==> src/rtl/slv_i2c_regmap.sv <==
// slv_i2c_regmap: register-map back end for the I2C slave.
// Decodes the slave address / RW / register-address / data stream coming from
// the slave FSM, answers each byte with an ACK/NACK decision, performs register
// writes with an auto-incrementing pointer and supplies bytes for master reads.
// Ports:
//   CLK, RST_n          clock, asynchronous active-low reset
//   I_ADDR_SLV, I_RW    decoded slave address and RW bit (1 = read)
//   I_ADDR_REG          register-address byte
//   I_DATA_RD           data byte written by the master
//   I_ACK_MSTR          master ACK after a read byte (1 = ACK)
//   I_BYTE_VLD          pulse: a byte has been received, fields stable
//   I_TX_REQ            pulse: a read byte finished, I_ACK_MSTR sampled
//   I_STOP              pulse: STOP or repeated START
//   O_ACK               ACK decision for the 9th bit (1 = ACK)
//   O_DATA_TX           byte to shift out on a read
//   O_WR_STB            one-cycle register write strobe
//   O_WR_ADDR/O_WR_DATA index and data of the current write
//   O_BUSY              transaction in progress
module slv_i2c_regmap #(
  parameter int unsigned          DATA_SZ  = 8,
  parameter logic [DATA_SZ-2:0]   SLV_ADDR = 7'h3C,
  parameter int unsigned          REG_NUM  = 16
) (
  input  logic               CLK,
  input  logic               RST_n,
  input  logic [DATA_SZ-2:0] I_ADDR_SLV,
  input  logic               I_RW,
  input  logic [DATA_SZ-1:0] I_ADDR_REG,
  input  logic [DATA_SZ-1:0] I_DATA_RD,
  input  logic               I_ACK_MSTR,
  input  logic               I_BYTE_VLD,
  input  logic               I_TX_REQ,
  input  logic               I_STOP,
  output logic               O_ACK,
  output logic [DATA_SZ-1:0] O_DATA_TX,
  output logic               O_WR_STB,
  output logic [DATA_SZ-1:0] O_WR_ADDR,
  output logic [DATA_SZ-1:0] O_WR_DATA,
  output logic               O_BUSY
);

  localparam int unsigned        IDX_W    = (REG_NUM > 1) ? $clog2(REG_NUM) : 1;
  localparam logic [DATA_SZ-1:0] LAST_IDX = DATA_SZ'(REG_NUM - 1);

  typedef enum logic [2:0] {
    ST_IDLE    = 3'd0,
    ST_REG_PTR = 3'd1,
    ST_WRITE   = 3'd2,
    ST_READ    = 3'd3,
    ST_IGNORE  = 3'd4
  } state_t;

  state_t               state_q, state_d;
  logic [DATA_SZ-1:0]   ptr_q, ptr_d;
  logic                 ack_q, ack_d;
  logic [DATA_SZ-1:0]   data_tx_q, data_tx_d;
  logic                 wr_stb_q, wr_stb_d;
  logic [DATA_SZ-1:0]   wr_addr_q, wr_addr_d;
  logic [DATA_SZ-1:0]   wr_data_q, wr_data_d;
  logic                 busy_q;
  logic [DATA_SZ-1:0]   mem_q [REG_NUM];
  logic                 mem_we_c;
  logic                 reg_in_range_c;
  logic [DATA_SZ-1:0]   ptr_nx_c;

  // Pointer increment with wrap at the last implemented register
  assign ptr_nx_c       = (ptr_q == LAST_IDX) ? '0 : ptr_q + 1'b1;
  assign reg_in_range_c = (32'(I_ADDR_REG) < REG_NUM);

  // Next-state and registered-output logic
  always_comb begin
    state_d   = state_q;
    ptr_d     = ptr_q;
    ack_d     = ack_q;
    data_tx_d = data_tx_q;
    wr_stb_d  = 1'b0;
    wr_addr_d = wr_addr_q;
    wr_data_d = wr_data_q;
    mem_we_c  = 1'b0;

    // STOP / repeated START wins over any coincident byte or TX request
    if (I_STOP) begin
      state_d = ST_IDLE;
      ack_d   = 1'b0;
    end else begin
      unique case (state_q)
        ST_IDLE: begin
          if (I_BYTE_VLD) begin
            if (I_ADDR_SLV == SLV_ADDR) begin
              ack_d = 1'b1;
              if (I_RW) begin
                state_d   = ST_READ;
                data_tx_d = mem_q[IDX_W'(ptr_q)];
              end else begin
                state_d = ST_REG_PTR;
              end
            end else begin
              ack_d   = 1'b0;
              state_d = ST_IGNORE;
            end
          end
        end
        ST_REG_PTR: begin
          if (I_BYTE_VLD) begin
            if (reg_in_range_c) begin
              ptr_d   = I_ADDR_REG;
              ack_d   = 1'b1;
              state_d = ST_WRITE;
            end else begin
              ack_d   = 1'b0;
              state_d = ST_IGNORE;
            end
          end
        end
        ST_WRITE: begin
          if (I_BYTE_VLD) begin
            mem_we_c  = 1'b1;
            wr_stb_d  = 1'b1;
            wr_addr_d = ptr_q;
            wr_data_d = I_DATA_RD;
            ack_d     = 1'b1;
            ptr_d     = ptr_nx_c;
          end
        end
        ST_READ: begin
          // The byte just sent is consumed whether the master ACKs or NACKs
          if (I_TX_REQ) begin
            ptr_d = ptr_nx_c;
            if (I_ACK_MSTR) begin
              data_tx_d = mem_q[IDX_W'(ptr_nx_c)];
            end else begin
              ack_d   = 1'b0;
              state_d = ST_IGNORE;
            end
          end
        end
        ST_IGNORE: begin
          ack_d = 1'b0;
        end
        default: begin
          state_d = ST_IDLE;
          ack_d   = 1'b0;
        end
      endcase
    end
  end

  // Control and output registers
  always_ff @(posedge CLK or negedge RST_n) begin
    if (!RST_n) begin
      state_q   <= ST_IDLE;
      ptr_q     <= '0;
      ack_q     <= 1'b0;
      data_tx_q <= '0;
      wr_stb_q  <= 1'b0;
      wr_addr_q <= '0;
      wr_data_q <= '0;
      busy_q    <= 1'b0;
    end else begin
      state_q   <= state_d;
      ptr_q     <= ptr_d;
      ack_q     <= ack_d;
      data_tx_q <= data_tx_d;
      wr_stb_q  <= wr_stb_d;
      wr_addr_q <= wr_addr_d;
      wr_data_q <= wr_data_d;
      busy_q    <= (state_d != ST_IDLE);
    end
  end

  // Register file
  always_ff @(posedge CLK or negedge RST_n) begin
    if (!RST_n) begin
      for (int unsigned i = 0; i < REG_NUM; i++) begin
        mem_q[i] <= '0;
      end
    end else if (mem_we_c) begin
      mem_q[IDX_W'(ptr_q)] <= I_DATA_RD;
    end
  end

  assign O_ACK     = ack_q;
  assign O_DATA_TX = data_tx_q;
  assign O_WR_STB  = wr_stb_q;
  assign O_WR_ADDR = wr_addr_q;
  assign O_WR_DATA = wr_data_q;
  assign O_BUSY    = busy_q;

endmodule

==> config.mk <==
export PLATFORM = asap7
export DESIGN_NAME = slv_i2c_regmap
export DESIGN_NICKNAME = d
export VERILOG_FILES = /design/src/rtl/slv_i2c_regmap.sv
export SDC_FILE = /design/constraint.sdc
export NUM_CORES = 1
export LEC_CHECK = 0
export BUFFER_PORTS_ARGS = -buffer_cell BUFx2_ASAP7_75t_R
export CORE_AREA = 1 1 22 22.2
export CORNER = TC
export DETAILED_ROUTE_END_ITERATION = 10
export DIE_AREA = 0 0 23 23.2
export GPL_ROUTABILITY_DRIVEN = 0
export PLACE_DENSITY_LB_ADDON = 0.25
export SYNTH_ARGS = -nofsm -noshare
export SYNTH_HDL_FRONTEND = slang
export SYNTH_SLANG_ARGS = --single-unit
==> constraint.sdc <==
# times in ps, capacitances in fF
create_clock -name CLK -period 660 [get_ports CLK]
set_input_delay 66 -clock CLK [delete_from_list [all_inputs] [get_ports CLK]]
set_output_delay 66 -clock CLK [all_outputs]
set_load 1 [all_outputs]
; ---- Word level (Yosys, flattened, before mapping)
; Cells that the tools add are included.
[word_totals]
regBits = 166
latch_bits = 0
ramBits = 0
romBits = 0
inputBits = 30
out_inout_bits = 27
wordCells = 103
n_memories = 0
[op_classes]
add_sub_neg = 1
multipliers = 0
div_mod_pow = 0
magnitude_cmp = 4
eq_ne = 19
n_shift = 0
n_mux = 42
bitwise = 3
reduce_logical = 10
[op_table]
columns = cell, count
row1 = bitwise mux 128 bit, 1
row2 = 2-to-1 mux 8 bit, 15
row3 = binary-select mux 8 bit (select 4 bit), 2
row4 = demux 8 bit (select 4 bit), 1
row5 = case mux 8 bit (3 select lines), 1
row6 = 2-to-1 mux 3 bit, 7
row7 = "inequality test 2 bit, second input constant", 8
row8 = case mux 8 bit (2 select lines), 1
row9 = "inequality test 3 bit, second input constant", 5
row10 = case mux 3 bit (4 select lines), 1
row11 = 2-to-1 mux 1 bit, 11
row12 = "greater-or-equal comparator 5 bit, second input constant", 2
row13 = NOT 4 -> 5 bit, 2
row14 = "adder 8 x 1 -> 8 bit, second input constant", 1
row15 = "== test 8 x 4 -> 1 bit, second input constant", 1
row16 = "less-than comparator 8 x 5 -> 1 bit, second input constant", 1
row17 = "== test 7 x 6 -> 1 bit, second input constant", 1
row18 = AND reduction 7 bit, 1
row19 = "== test 3 x 2 -> 1 bit, second input constant", 2
row20 = AND reduction 6 bit, 1
row21 = nonzero test 3 bit, 2
row22 = "less-than comparator 5 x 1 -> 1 bit, second input constant", 1
row23 = AND reduction 5 bit, 1
row24 = case mux 1 bit (4 select lines), 1
row25 = 9 further kinds, 9

; ---- Depth between registers and ports, before layout
; Gate-level depths: netlist of run 1.
[depth]
word_depth = 9
ltp_mapped = 10
mapped_depth_nobuf = 6

; ---- Least setup slack after synthesis of run 1
; Ideal clock, no wire load.
[synth_timing]
path_type = in2reg
start = in I_ADDR_SLV[0]
end = reg data_tx_q[1] (netlist: O_DATA_TX[1])
arrival_ps = 291.2
required_time_ps = 639.2
setup_slack_ps = 348.0
cell_stages = 8
cell_sequence = OR2x2 OR5x1 OR3x1 AO221x1 BUFx6f BUFx12f AOI21x1 AO32x2
[synth_between]
elab_chain_len = 3
[synth_rtl]
columns = item, line_no
row1 = start: declaration, 26  ; input logic [DATA_SZ-2:0] I_ADDR_SLV,
row2 = == test 7 x 6 -> 1 bit, 89  ; if (I_ADDR_SLV == SLV_ADDR) begin
row3 = inequality test 2 bit (no line), --
row4 = AND reduction 7 bit (no line), --
row5 = end signal: assignment, 163  ; data_tx_q <= data_tx_d;
row6 = end: declaration, 56  ; logic [DATA_SZ-1:0] data_tx_q, data_tx_d;
; Every way passes these cells.
; A chain may end at the register's enable or synchronous reset.

; ---- Worst setup path in the final report of run 1
[layout_timing]
start = reg ptr_q[1]
end = reg mem_q[24] (netlist name)
[layout_between]
elab_chain_len = 6
[layout_rtl]
columns = item, line_no
row1 = start: declaration, 54  ; logic [DATA_SZ-1:0] ptr_q, ptr_d;
row2 = start signal: assignment, 161  ; ptr_q <= ptr_d;
row3 = NOT 4 -> 5 bit (implied by the code) (*), 178  ; mem_q[IDX_W'(ptr_q)] <= I_DATA_RD;
row4 = greater-or-equal comparator 5 bit (implied by the code) / less-than comparator 5 x 1 -> 1 bit (equally long branches), 178
row5 = logical AND 1 bit (implied by the code), 178
row6 = 2-to-1 mux 8 bit (implied by the code), 178
row7 = demux 8 bit (select 4 bit) (*), 178
row8 = bitwise mux 128 bit (*), 178
row9 = end signal: indexed assignment, 175  ; mem_q[i] <= '0;
row10 = end signal: indexed assignment, 178
row11 = end: declaration, 61  ; logic [DATA_SZ-1:0] mem_q [REG_NUM];
; Every way passes the cells marked *; elsewhere a longest branch is shown, timed or not.

==> results of run 1 <==
## sequential cells by signal, indices dropped and copies added, names as in the netlist
name,cells
mem_q,128
ptr_q,8
state_q,3
O_WR_STB,1
O_WR_DATA,8
O_ACK,1
O_WR_ADDR,8
O_DATA_TX,8
O_BUSY,1
## critical path, cell delays in order (launching register included)
cell and delay (ps):
DFFASRHQNx1 70, BUFx10 39, NAND2x1 139, OR4x1 92, OA21x2 42
## placed cells by master, fill, tap and decap left out, types with 9 or more instances in the layout
| cell type | instances |
|---|---|
| TIEHIx1 | 166 |
| NAND2x1 | 90 |
| AO32x1 | 9 |
| AO21x2 | 11 |
| OA211x2 | 49 |
| BUFx2 | 58 |
| AOI21x1 | 43 |
| AO221x1 | 14 |
| NOR2x1 | 111 |
| OA21x2 | 51 |
| OAI21x1 | 13 |
| OR3x1 | 24 |
| INVx1 | 95 |
| AND2x2 | 56 |
| AO21x1 | 176 |
| DFFASRHQNx1 | 166 |
| BUFx10 | 17 |
| AOI211x1 | 11 |
| AND3x1 | 24 |
## power by group
group | switching [W] | internal [W]
Sequential | 0.00000277 | 0.000241
Clock | 0.000118 | 0.000131
Combinational | 0.0000348 | 0.0000190
Total | 0.000156 | 0.000391
## cells by family after synthesis
family | Yosys count | synth area share [%]
buffers and inverters | 195 | 9.55
XOR/XNOR | 4 | 0.433
AO/OA/AOI/OAI | 388 | 27.6
other | 1 | 0.0295
flip-flops | 166 | 42.5
AND/OR/NAND/NOR | 330 | 19.9
## final cells by class
| type | instances | share of cell area [%] |
|---|---|---|
| Clock buffer | 22 | 2.52 |
| Clock inverter | 10 | 0.664 |
| Inverter | 100 | 2.81 |
| Multi-Input combinational cell | 722 | 44.3 |
| Sequential cell | 166 | 39.3 |
| Tap cell | 156 | 2.84 |
| Tie cell | 166 | 4.53 |
| Timing Repair Buffer | 63 | 3.09 |
## layer usage
| layer | GRT usage [%] | share of wire, % | vias up |
|---|---|---|---|
| M1 | - | - | 3813 |
| M2 | 19.7 | 41 | 5951 |
| M3 | 16.0 | 49 | 591 |
| M4 | 2.05 | 9.1 | 44 |
| M5 | 1.37 | 1.5 | 0 |
| M6 | 0 | 0 | 0 |
| M7 | 0 | 0 | - |
## per-stage QoR
step	setup WS [ps]	hold WS, ps	total power, W	cell area (µm²)
2_1_floorplan	348	44.8	0.000285	155
3_3_place_gp	209	69.8	0.000303	155
3_5_place_dp	208	69.7	0.000303	155
4_1_cts	204	5.31	0.000552	160
5_1_grt	179	8.83	0.000564	160
6_report	158	4.73	0.000547	160
## how the worst max path moves through the flow
stage	cells after the start	startpoint	to
final	4	ptr_q[1]$_DFFE_PN0P_	mem_q[24]$_DFFE_PN0P_
after global routing	6	state_q[2]$_DFF_PN0_	mem_q[54]$_DFFE_PN0P_
after CTS	5	state_q[2]$_DFF_PN0_	mem_q[61]$_DFFE_PN0P_
after detailed placement	5	state_q[2]$_DFF_PN0_	mem_q[61]$_DFFE_PN0P_
after global placement	5	state_q[2]$_DFF_PN0_	mem_q[61]$_DFFE_PN0P_
after floorplan	8	I_ADDR_SLV[0]	O_DATA_TX[1]$_DFFE_PN0P_
==> out/metrics.yaml, run 1 <==
floorplan:
  start_util_pct: 33.5
  io_pins: 57
  rows: 78
  core_area_um2: 441
  die_w_um: 23
  design.die.area_um2: 534
  fp.dieH_um: 23.2
clock_network:
  clkSlewWorstSetupHoldPaths_ps: 18
  hold_buffers: 0
  ctsRootBufferMaster: "BUFx4"
  cts_tree: "built"
  cts_made_buffers: 17
  clk-insertion-delay-late_ps: 88
  ctsResizeCount: 0
  cts_setup_buffers: 0
  cts_buffer_depth: 2
  htree_levels: 4
  clkSinkCount: 166
critical_path:
  ff2ff_path_depth: 4
  r2r-end: "mem_q[24]$_DFFE_PN0P_"
  worstReg2RegStart: "ptr_q[1]$_DFFE_PN0P_"
  crit_path_end_kind: "register"
  critPathKind: "reg -> reg"
  cp_data_required_time_ps: 726
  crit_path_max_fanout: 144
  crit_path_start_kind: "register"
  ff2ff_setup_slack_ps: 158
  critPathArrivalTime_ps: 568
timing:
  fin_setup_tns_ps: 0
  post-route-period-util_pct: 76.1
  worstMarginPinSlew_ps: 361
  min_period_ps: 502
  hold_violations: 0
  setup_viol: 0
  grt_setup_unrepaired: "no"
  clock.fmax_ghz: 1.99
  final-max-slew-violation-count: 85
  skew_ps: 6.26
  slew_headroom_pct: -12.9
layout:
  drive_above_1_share_pct: 22.5
  final_nets: 1266
  seq_area_um2: 62.9
  final_util_pct: 36.3
  n_antenna_cell: 0
  multi_input_area_um2: 70.9
  instances_no_fill: 1405
  n_fill_cell: 2112
  synthToLayoutAreaGrowth_pct: 8.22
status:
  status: "finished, violations left"
  violations: "max-slew violations"
grt:
  grt_usage_pct: 8.01
  grt_max_degree: 145
  grt_pass1_vias: 8970
  grt_overflow_total: 0
  grt_first_pass_wirelength_um: 5320
detailed_routing:
  firstDrtPassIters: 4
  wirelength_m2_um: 1430
  drc_errors: 0
  routed_wl_um: 3510
  viasPerCell: 7.40
  via_count: 10400
  m4_length_um: 319
  ant_nets: 0
  wl_m3_um: 1720
  wire_per_inst_um: 2.50
  drt_iter0_drc: 301
place:
  dp_hpwl_um: 2300
  io_buffers: 56
  placed_cells: 1372
flow_run:
  drv_cap: 0
power:
  ir_drop_uv: 1720
  power_leakage_nw: 132
  p_per_area_nw_per_um2: 3410
yosys:
  synth_cells: 1084
  ys_warn_count: 1
  synth_top_flop_cell: "DFFASRHQNx1"
  syn-cell-area_um2: 148
  synthTopCellsByCount: "AO21x1, DFFASRHQNx1, NOR2x1, INVx1, NAND2x1"
  yosys-top-cells-area: "DFFASRHQNx1, AO21x1, NOR2x1"
  ys_ff_latch: 166
  async_flop_share_pct: 100
  yosysUniqueCellTypes: 40
  yosys.cell_count.top_type: "AO21x1"
  ys_seq_area_share_pct: 42.5
  avgSynthCellArea_um2: 0.137
  yosys.area.top_type_share_pct: 42.5
  synth_area_leader_cell: "DFFASRHQNx1"
min_path:
  hp-class: "in -> async"
Power figures use the tool's default switching activity.
==> inputs of run 2 (changes only) <==
Clock period 660 ps to 520 ps, I/O delays scaled along.
==> run 2 against run 1 <==
The run now ends clean; critical path depth up 1; routed wire length is 0.85% higher; sequential power up 27%; critical path type unchanged; register-to-register slack got worse by 85 ps; cell count up 0.71%; clock skew rose by 1.1 ps; clock power up 36%.
==> out/metrics.yaml, run 2 (synthesized netlist as in run 1, its figures left out) <==
detailed_routing:
  via_count: 10500
  viasPerCell: 7.45
  drc_errors: 0
  wire_per_inst_um: 2.50
  m4_length_um: 338
  wirelength_m2_um: 1440
  routed_wl_um: 3540
  wl_m3_um: 1730
  drt_iter0_drc: 321
  ant_nets: 0
  firstDrtPassIters: 4
critical_path:
  cp_data_required_time_ps: 587
  critPathArrivalTime_ps: 514
  critPathTopFamily: "simple AND/OR/NAND/NOR gates"
  critPathMaxStageDelay_ps: 99
  critPathKind: "reg -> reg"
  crit_path_start_kind: "register"
  crit_path_end_kind: "register"
  ff2ff_setup_slack_ps: 73
  path_buf_inv: 2
  cp_cell_sequence: "INVx2 -> OR5x2 -> INVx4 -> AND3x1 -> AO21x2"
  crit_path_max_fanout: 44
  crit_slowest_cell: "AND3x1"
timing:
  skew_ps: 7.39
  fin_setup_tns_ps: 0
  hold_violations: 0
  grt_setup_unrepaired: "no"
  final-max-slew-violation-count: 0
  clock.fmax_ghz: 2.24
  min_period_ps: 447
  post-route-period-util_pct: 85.9
  slew_headroom_pct: 34.5
  worstMarginPinSlew_ps: 210
  setup_viol: 0
grt:
  grt_max_degree: 79
  grt_pass1_vias: 9054
  grt_overflow_total: 0
  grt_first_pass_wirelength_um: 5340
  grt_usage_pct: 8.05
floorplan:
  core_area_um2: 441
  start_util_pct: 33.5
  die_w_um: 23
  design.die.area_um2: 534
  fp.dieH_um: 23.2
  io_pins: 57
  rows: 78
layout:
  layout_commonest_cell: "AO21x1"
  top_register: "mem_q"
  drive_above_1_share_pct: 23.1
  mostFrequentLayoutCells: "AO21x1, DFFASRHQNx1, TIEHIx1"
  n_antenna_cell: 0
  synthToLayoutAreaGrowth_pct: 9.18
  final_nets: 1276
  largest_reg_flops: 128
  final_cell_area_um2: 162
  final_util_pct: 36.6
  instances_no_fill: 1415
clock_network:
  cts_tree: "built"
  ctsRootBufferMaster: "BUFx4"
  cts_buffer_depth: 2
  clkSinkCount: 166
  clk-insertion-delay-late_ps: 89
  cts_made_buffers: 17
  htree_levels: 4
  clkSlewWorstSetupHoldPaths_ps: 19
place:
  placed_cells: 1382
  placed_area_um2: 156
  io_buffers: 56
  dp_hpwl_um: 2350
power:
  p_seq_share_pct: 43.1
  intPower_w: 0.000500
  p_per_area_nw_per_um2: 4420
  combPwrFrac_pct: 9.6
  power_leakage_nw: 135
  swShare_pct: 30.0
  p_switching_w: 0.000214
  ir_drop_uv: 2170
  power.share.clock_pct: 47.3
flow_run:
  drv_cap: 0
min_path:
  hp-class: "in -> reg"
status:
  status: "finished, final reports clean"
[run 2: cell count changes in the layout (fill, tap and decap cells not counted), sizes merged]
cell,delta
INV,+1
BUF,+8
CKINVDC,+1
[run 2: final timing paths]
path	to	cells after the start	start
max reg2reg	mem_q[70]$_DFFE_PN0P_	5	state_q[2]$_DFF_PN0_
min	ptr_q[3]$_DFFE_PN0P_	4	I_ADDR_REG[3]
max in group asynchronous	mem_q[67]$_DFFE_PN0P_	3	RST_n
min reg2reg	mem_q[5]$_DFFE_PN0P_	2	mem_q[5]$_DFFE_PN0P_
min in group asynchronous	mem_q[44]$_DFFE_PN0P_	2	RST_n
max	mem_q[70]$_DFFE_PN0P_	5	state_q[2]$_DFF_PN0_
[run 2: area by class of cell]
cell class / count / area, µm²
fill: 2109 / 280
multi-input combinational: 722 / 70.9
sequential: 166 / 62.9
tie: 166 / 7.26
timing repair buffer: 73 / 5.76
tap: 156 / 4.55
inverter: 100 / 4.51
clock buffer: 20 / 3.92
clock inverter: 12 / 1.78
[run 2: timing repair]
action | in CTS | in global routing
resized for setup | 0 | 0
hold buffers | 1 | 0
setup endpoints to repair | 0 | 0
hold endpoints to repair | 23 | 0
setup buffers | 0 | 0
[run 2: metrics by stage]
step / total power (W) / hold slack (ps) / worst slack (ps)
after floorplan: 0.000362 / 30.8 / 213
after global placement: 0.000385 / 69.9 / 82.5
after detailed placement: 0.000385 / 69.8 / 77.6
after CTS: 0.000720 / 1.88 / 74.8
after global routing: 0.000736 / 0.919 / 53.6
final: 0.000715 / 6.61 / 73.2
[run 2: per-layer routing]
layer	GRT usage, %	share of wire [%]
M2	19.7	40
M3	16.1	49
M4	2.25	9.5
M5	1.29	1.1
M6	0	0
M7	0	0
[run 2: power by group through the flow]
stage | sequential (W) | clock, W | combinational, W
floorplan | 0.000316 | 0 | 0.0000462
finish | 0.000308 | 0.000338 | 0.0000687
global route | 0.000308 | 0.000354 | 0.0000734
CTS | 0.000308 | 0.000343 | 0.0000691
global placement | 0.000316 | 0 | 0.0000687
detailed placement | 0.000316 | 0 | 0.0000688
[run 2: worst reg2reg max path: stages, from the launching register on]
cell and delay [ps]:
DFFASRHQNx1 91, INVx2 37, OR5x2 90, INVx4 61, AND3x1 103, AO21x2 47
==> inputs of run 3 (changes only) <==
Settings changed: ABC_AREA set to 1, CORE_AREA 1 1 22 22.2 to 1 1 23.5 23.7, DIE_AREA 0 0 23 23.2 to 0 0 24.5 24.7, PLACE_DENSITY_LB_ADDON 0.25 to unset.
==> run 3 against run 2 <==
Via count is 12% higher; synthesized cell count is 18% higher; register-to-register slack improved by 6 ps; worst setup slack improved by 5.7 ps; count of clock-buffer cells in the layout unchanged; core utilization increased by 0.63 points; sequential power down 26%; sequential share of layout area down 5.4 points; routed wire length rose by 11%; critical path type unchanged.
==> out/metrics.yaml, run 3 <==
yosys:
  synth_area_leader_cell: "DFFASRHQNx1"
  yosys.cell_count.top_type: "NAND2x1"
  yosysUniqueCellTypes: 31
  async_flop_share_pct: 100
  synth_cells: 1274
  synthTopCellsByCount: "NAND2x1, OAI21x1, INVx1, DFFASRHQNx1, NOR2x1"
  synth_top_flop_cell: "DFFASRHQNx1"
  yosys-top-cells-area: "DFFASRHQNx1, OAI21x1, NAND2x1"
  yosys.area.top_type_share_pct: 37.0
  ys_ff_latch: 166
  avgSynthCellArea_um2: 0.133
  ys_seq_area_share_pct: 37.0
  ys_warn_count: 1
  syn-cell-area_um2: 170
clock_network:
  clkSinkCount: 166
  clkSlewWorstSetupHoldPaths_ps: 13
  htree_levels: 4
  ctsRootBufferMaster: "BUFx8"
  clk-insertion-delay-late_ps: 81
  cts_tree: "built"
  cts_buffer_depth: 2
  ctsResizeCount: 0
  cts_made_buffers: 17
floorplan:
  start_util_pct: 33.8
  fp.dieH_um: 24.7
  core_area_um2: 503
  io_pins: 57
  rows: 83
  die_w_um: 24.5
  design.die.area_um2: 605
layout:
  n_antenna_cell: 0
  mostFrequentLayoutCells: "NAND2x1, OAI21x1, INVx1"
  top_register: "mem_q"
  n_fill_cell: 2385
  final_cell_area_um2: 188
  drive_above_1_share_pct: 11.1
  layout_commonest_cell: "NAND2x1"
  seq_area_um2: 62.9
  final_nets: 1488
  synthToLayoutAreaGrowth_pct: 10.3
  multi_input_area_um2: 90.1
  final_util_pct: 37.3
  instances_no_fill: 1636
  largest_reg_flops: 128
timing:
  hold_violations: 0
  fin_setup_tns_ps: 0
  worstMarginPinSlew_ps: 214
  slew_headroom_pct: 33.0
  skew_ps: 6.15
  min_period_ps: 441
  setup_viol: 0
  clock.fmax_ghz: 2.27
  final-max-slew-violation-count: 0
  post-route-period-util_pct: 84.8
  grt_setup_unrepaired: "no"
detailed_routing:
  m4_length_um: 340
  viasPerCell: 7.19
  wl_m3_um: 1910
  drt_iter0_drc: 177
  firstDrtPassIters: 4
  ant_nets: 0
  top_layer: "M5"
  via_count: 11800
  wire_per_inst_um: 2.40
  routed_wl_um: 3920
  wirelength_m2_um: 1600
  drc_errors: 0
critical_path:
  startpoint: "ptr_q[0]$_DFFE_PN0P_"
  worstReg2RegStart: "ptr_q[0]$_DFFE_PN0P_"
  critPathKind: "reg -> reg"
  critPathArrivalTime_ps: 493
  critPathMaxStageDelay_ps: 74
  ff2ff_path_depth: 8
  crit_path_end_kind: "register"
  crit_slowest_cell: "BUFx3"
  crit_path_max_fanout: 38
  cp_cell_sequence: "BUFx3 -> NAND2x1 -> BUFx3 -> INVx1 -> BUFx3 -> NAND2x2 -> NAND2x1 -> OAI21x1"
  cp_data_required_time_ps: 572
  crit_top_cell: "BUFx3"
  crit_path_start_kind: "register"
place:
  io_buffers: 56
  dp_hpwl_um: 2650
  placed_area_um2: 181
  placed_cells: 1602
grt:
  grt_pass1_vias: 10500
  grt_overflow_total: 0
  grt_max_degree: 66
  grt_usage_pct: 8.04
  grt_first_pass_wirelength_um: 6030
flow_run:
  drv_cap: 0
power:
  ir_drop_uv: 2860
  power_leakage_nw: 145
  p_per_area_nw_per_um2: 4030
status:
  status: "finished, final reports clean"
min_path:
  hp-class: "in -> async"
## run 3: cell count changes in the layout (fill, tap and decap cells not counted), sizes merged, moves of 46 or more
cell,before,now
OA211,49,0
OAI22,0,56
OAI21,13,227
INV,110,201
NAND2,90,278
AO21,187,34
AND2,57,11
## run 3: per-layer routing
metal | vias to the layer above | global-route usage (%)
M4 | 76 | 1.83
M6 | 0 | 0
M2 | 6797 | 20.5
M7 | - | 0
M1 | 4274 | -
M5 | 0 | 1.32
M3 | 617 | 15.6
## run 3: final cells by class
cell class	instances	area share (%)
sequential	166	33.5
tie	166	3.87
inverter	190	4.55
multi-input combinational	829	48.0
clock buffer	20	3.09
timing repair buffer	88	3.85
clock inverter	11	0.482
tap	166	2.58
## run 3: final timing paths
| kind | endpoint | slack, ps |
|---|---|---|
| worst min register to register | O_DATA_TX[4]$_DFFE_PN0P_ | 68 |
| worst min-delay path | O_WR_DATA[4]$_DFFE_PN0P_ | 8 |
| min in group CLK | O_WR_DATA[6]$_DFFE_PN0P_ | 10 |
| max in group asynchronous | mem_q[108]$_DFFE_PN0P_ | 384 |
| worst max-delay path | mem_q[72]$_DFFE_PN0P_ | 79 |
| worst max register to register | mem_q[72]$_DFFE_PN0P_ | 79 |
## run 3: timing repair
item,in CTS,in global routing
setup buffers,0,0
hold endpoints to repair,7,0
hold buffers,3,0
## run 3: cell families (layout without fill, tap and decap cells)
| kind of cell | Yosys count | count (layout) | synth area share, % |
|---|---|---|---|
| simple gates | 440 | 440 | 25.9 |
| flops | 166 | 166 | 37.0 |
| xor+xnor | 1 | 1 | 0.0943 |
| other cells | 1 | 166 | 0.0257 |
| compound gates | 388 | 388 | 27.0 |
| buf+inv | 278 | 309 | 9.98 |
## run 3: report_power, final
group          switching (W)  internal, W  leakage, nW  total, W
Combinational      0.0000912    0.0000201          110  0.000111
Sequential        0.00000443     0.000223         24.4  0.000227
Clock               0.000174     0.000244         10.1  0.000418
## run 3: per-stage QoR
stage	setup slack, ps	hold slack [ps]	power [W]
after floorplan	215	30.8	0.000319
after CTS	83.2	7.66	0.000759
after global routing	66.4	6.71	0.000777
after global placement	95.1	65.9	0.000343
after detailed placement	92.2	67.1	0.000343
final	79.0	8.31	0.000756
## run 3: worst max-delay path, delay by kind of cell (launching register included)
kind,cells,cell delay (ps)
DFF,1,68
AOI/OAI and AO/OA,1,11
and+or+nand+nor,3,127
buffers and inverters,4,190
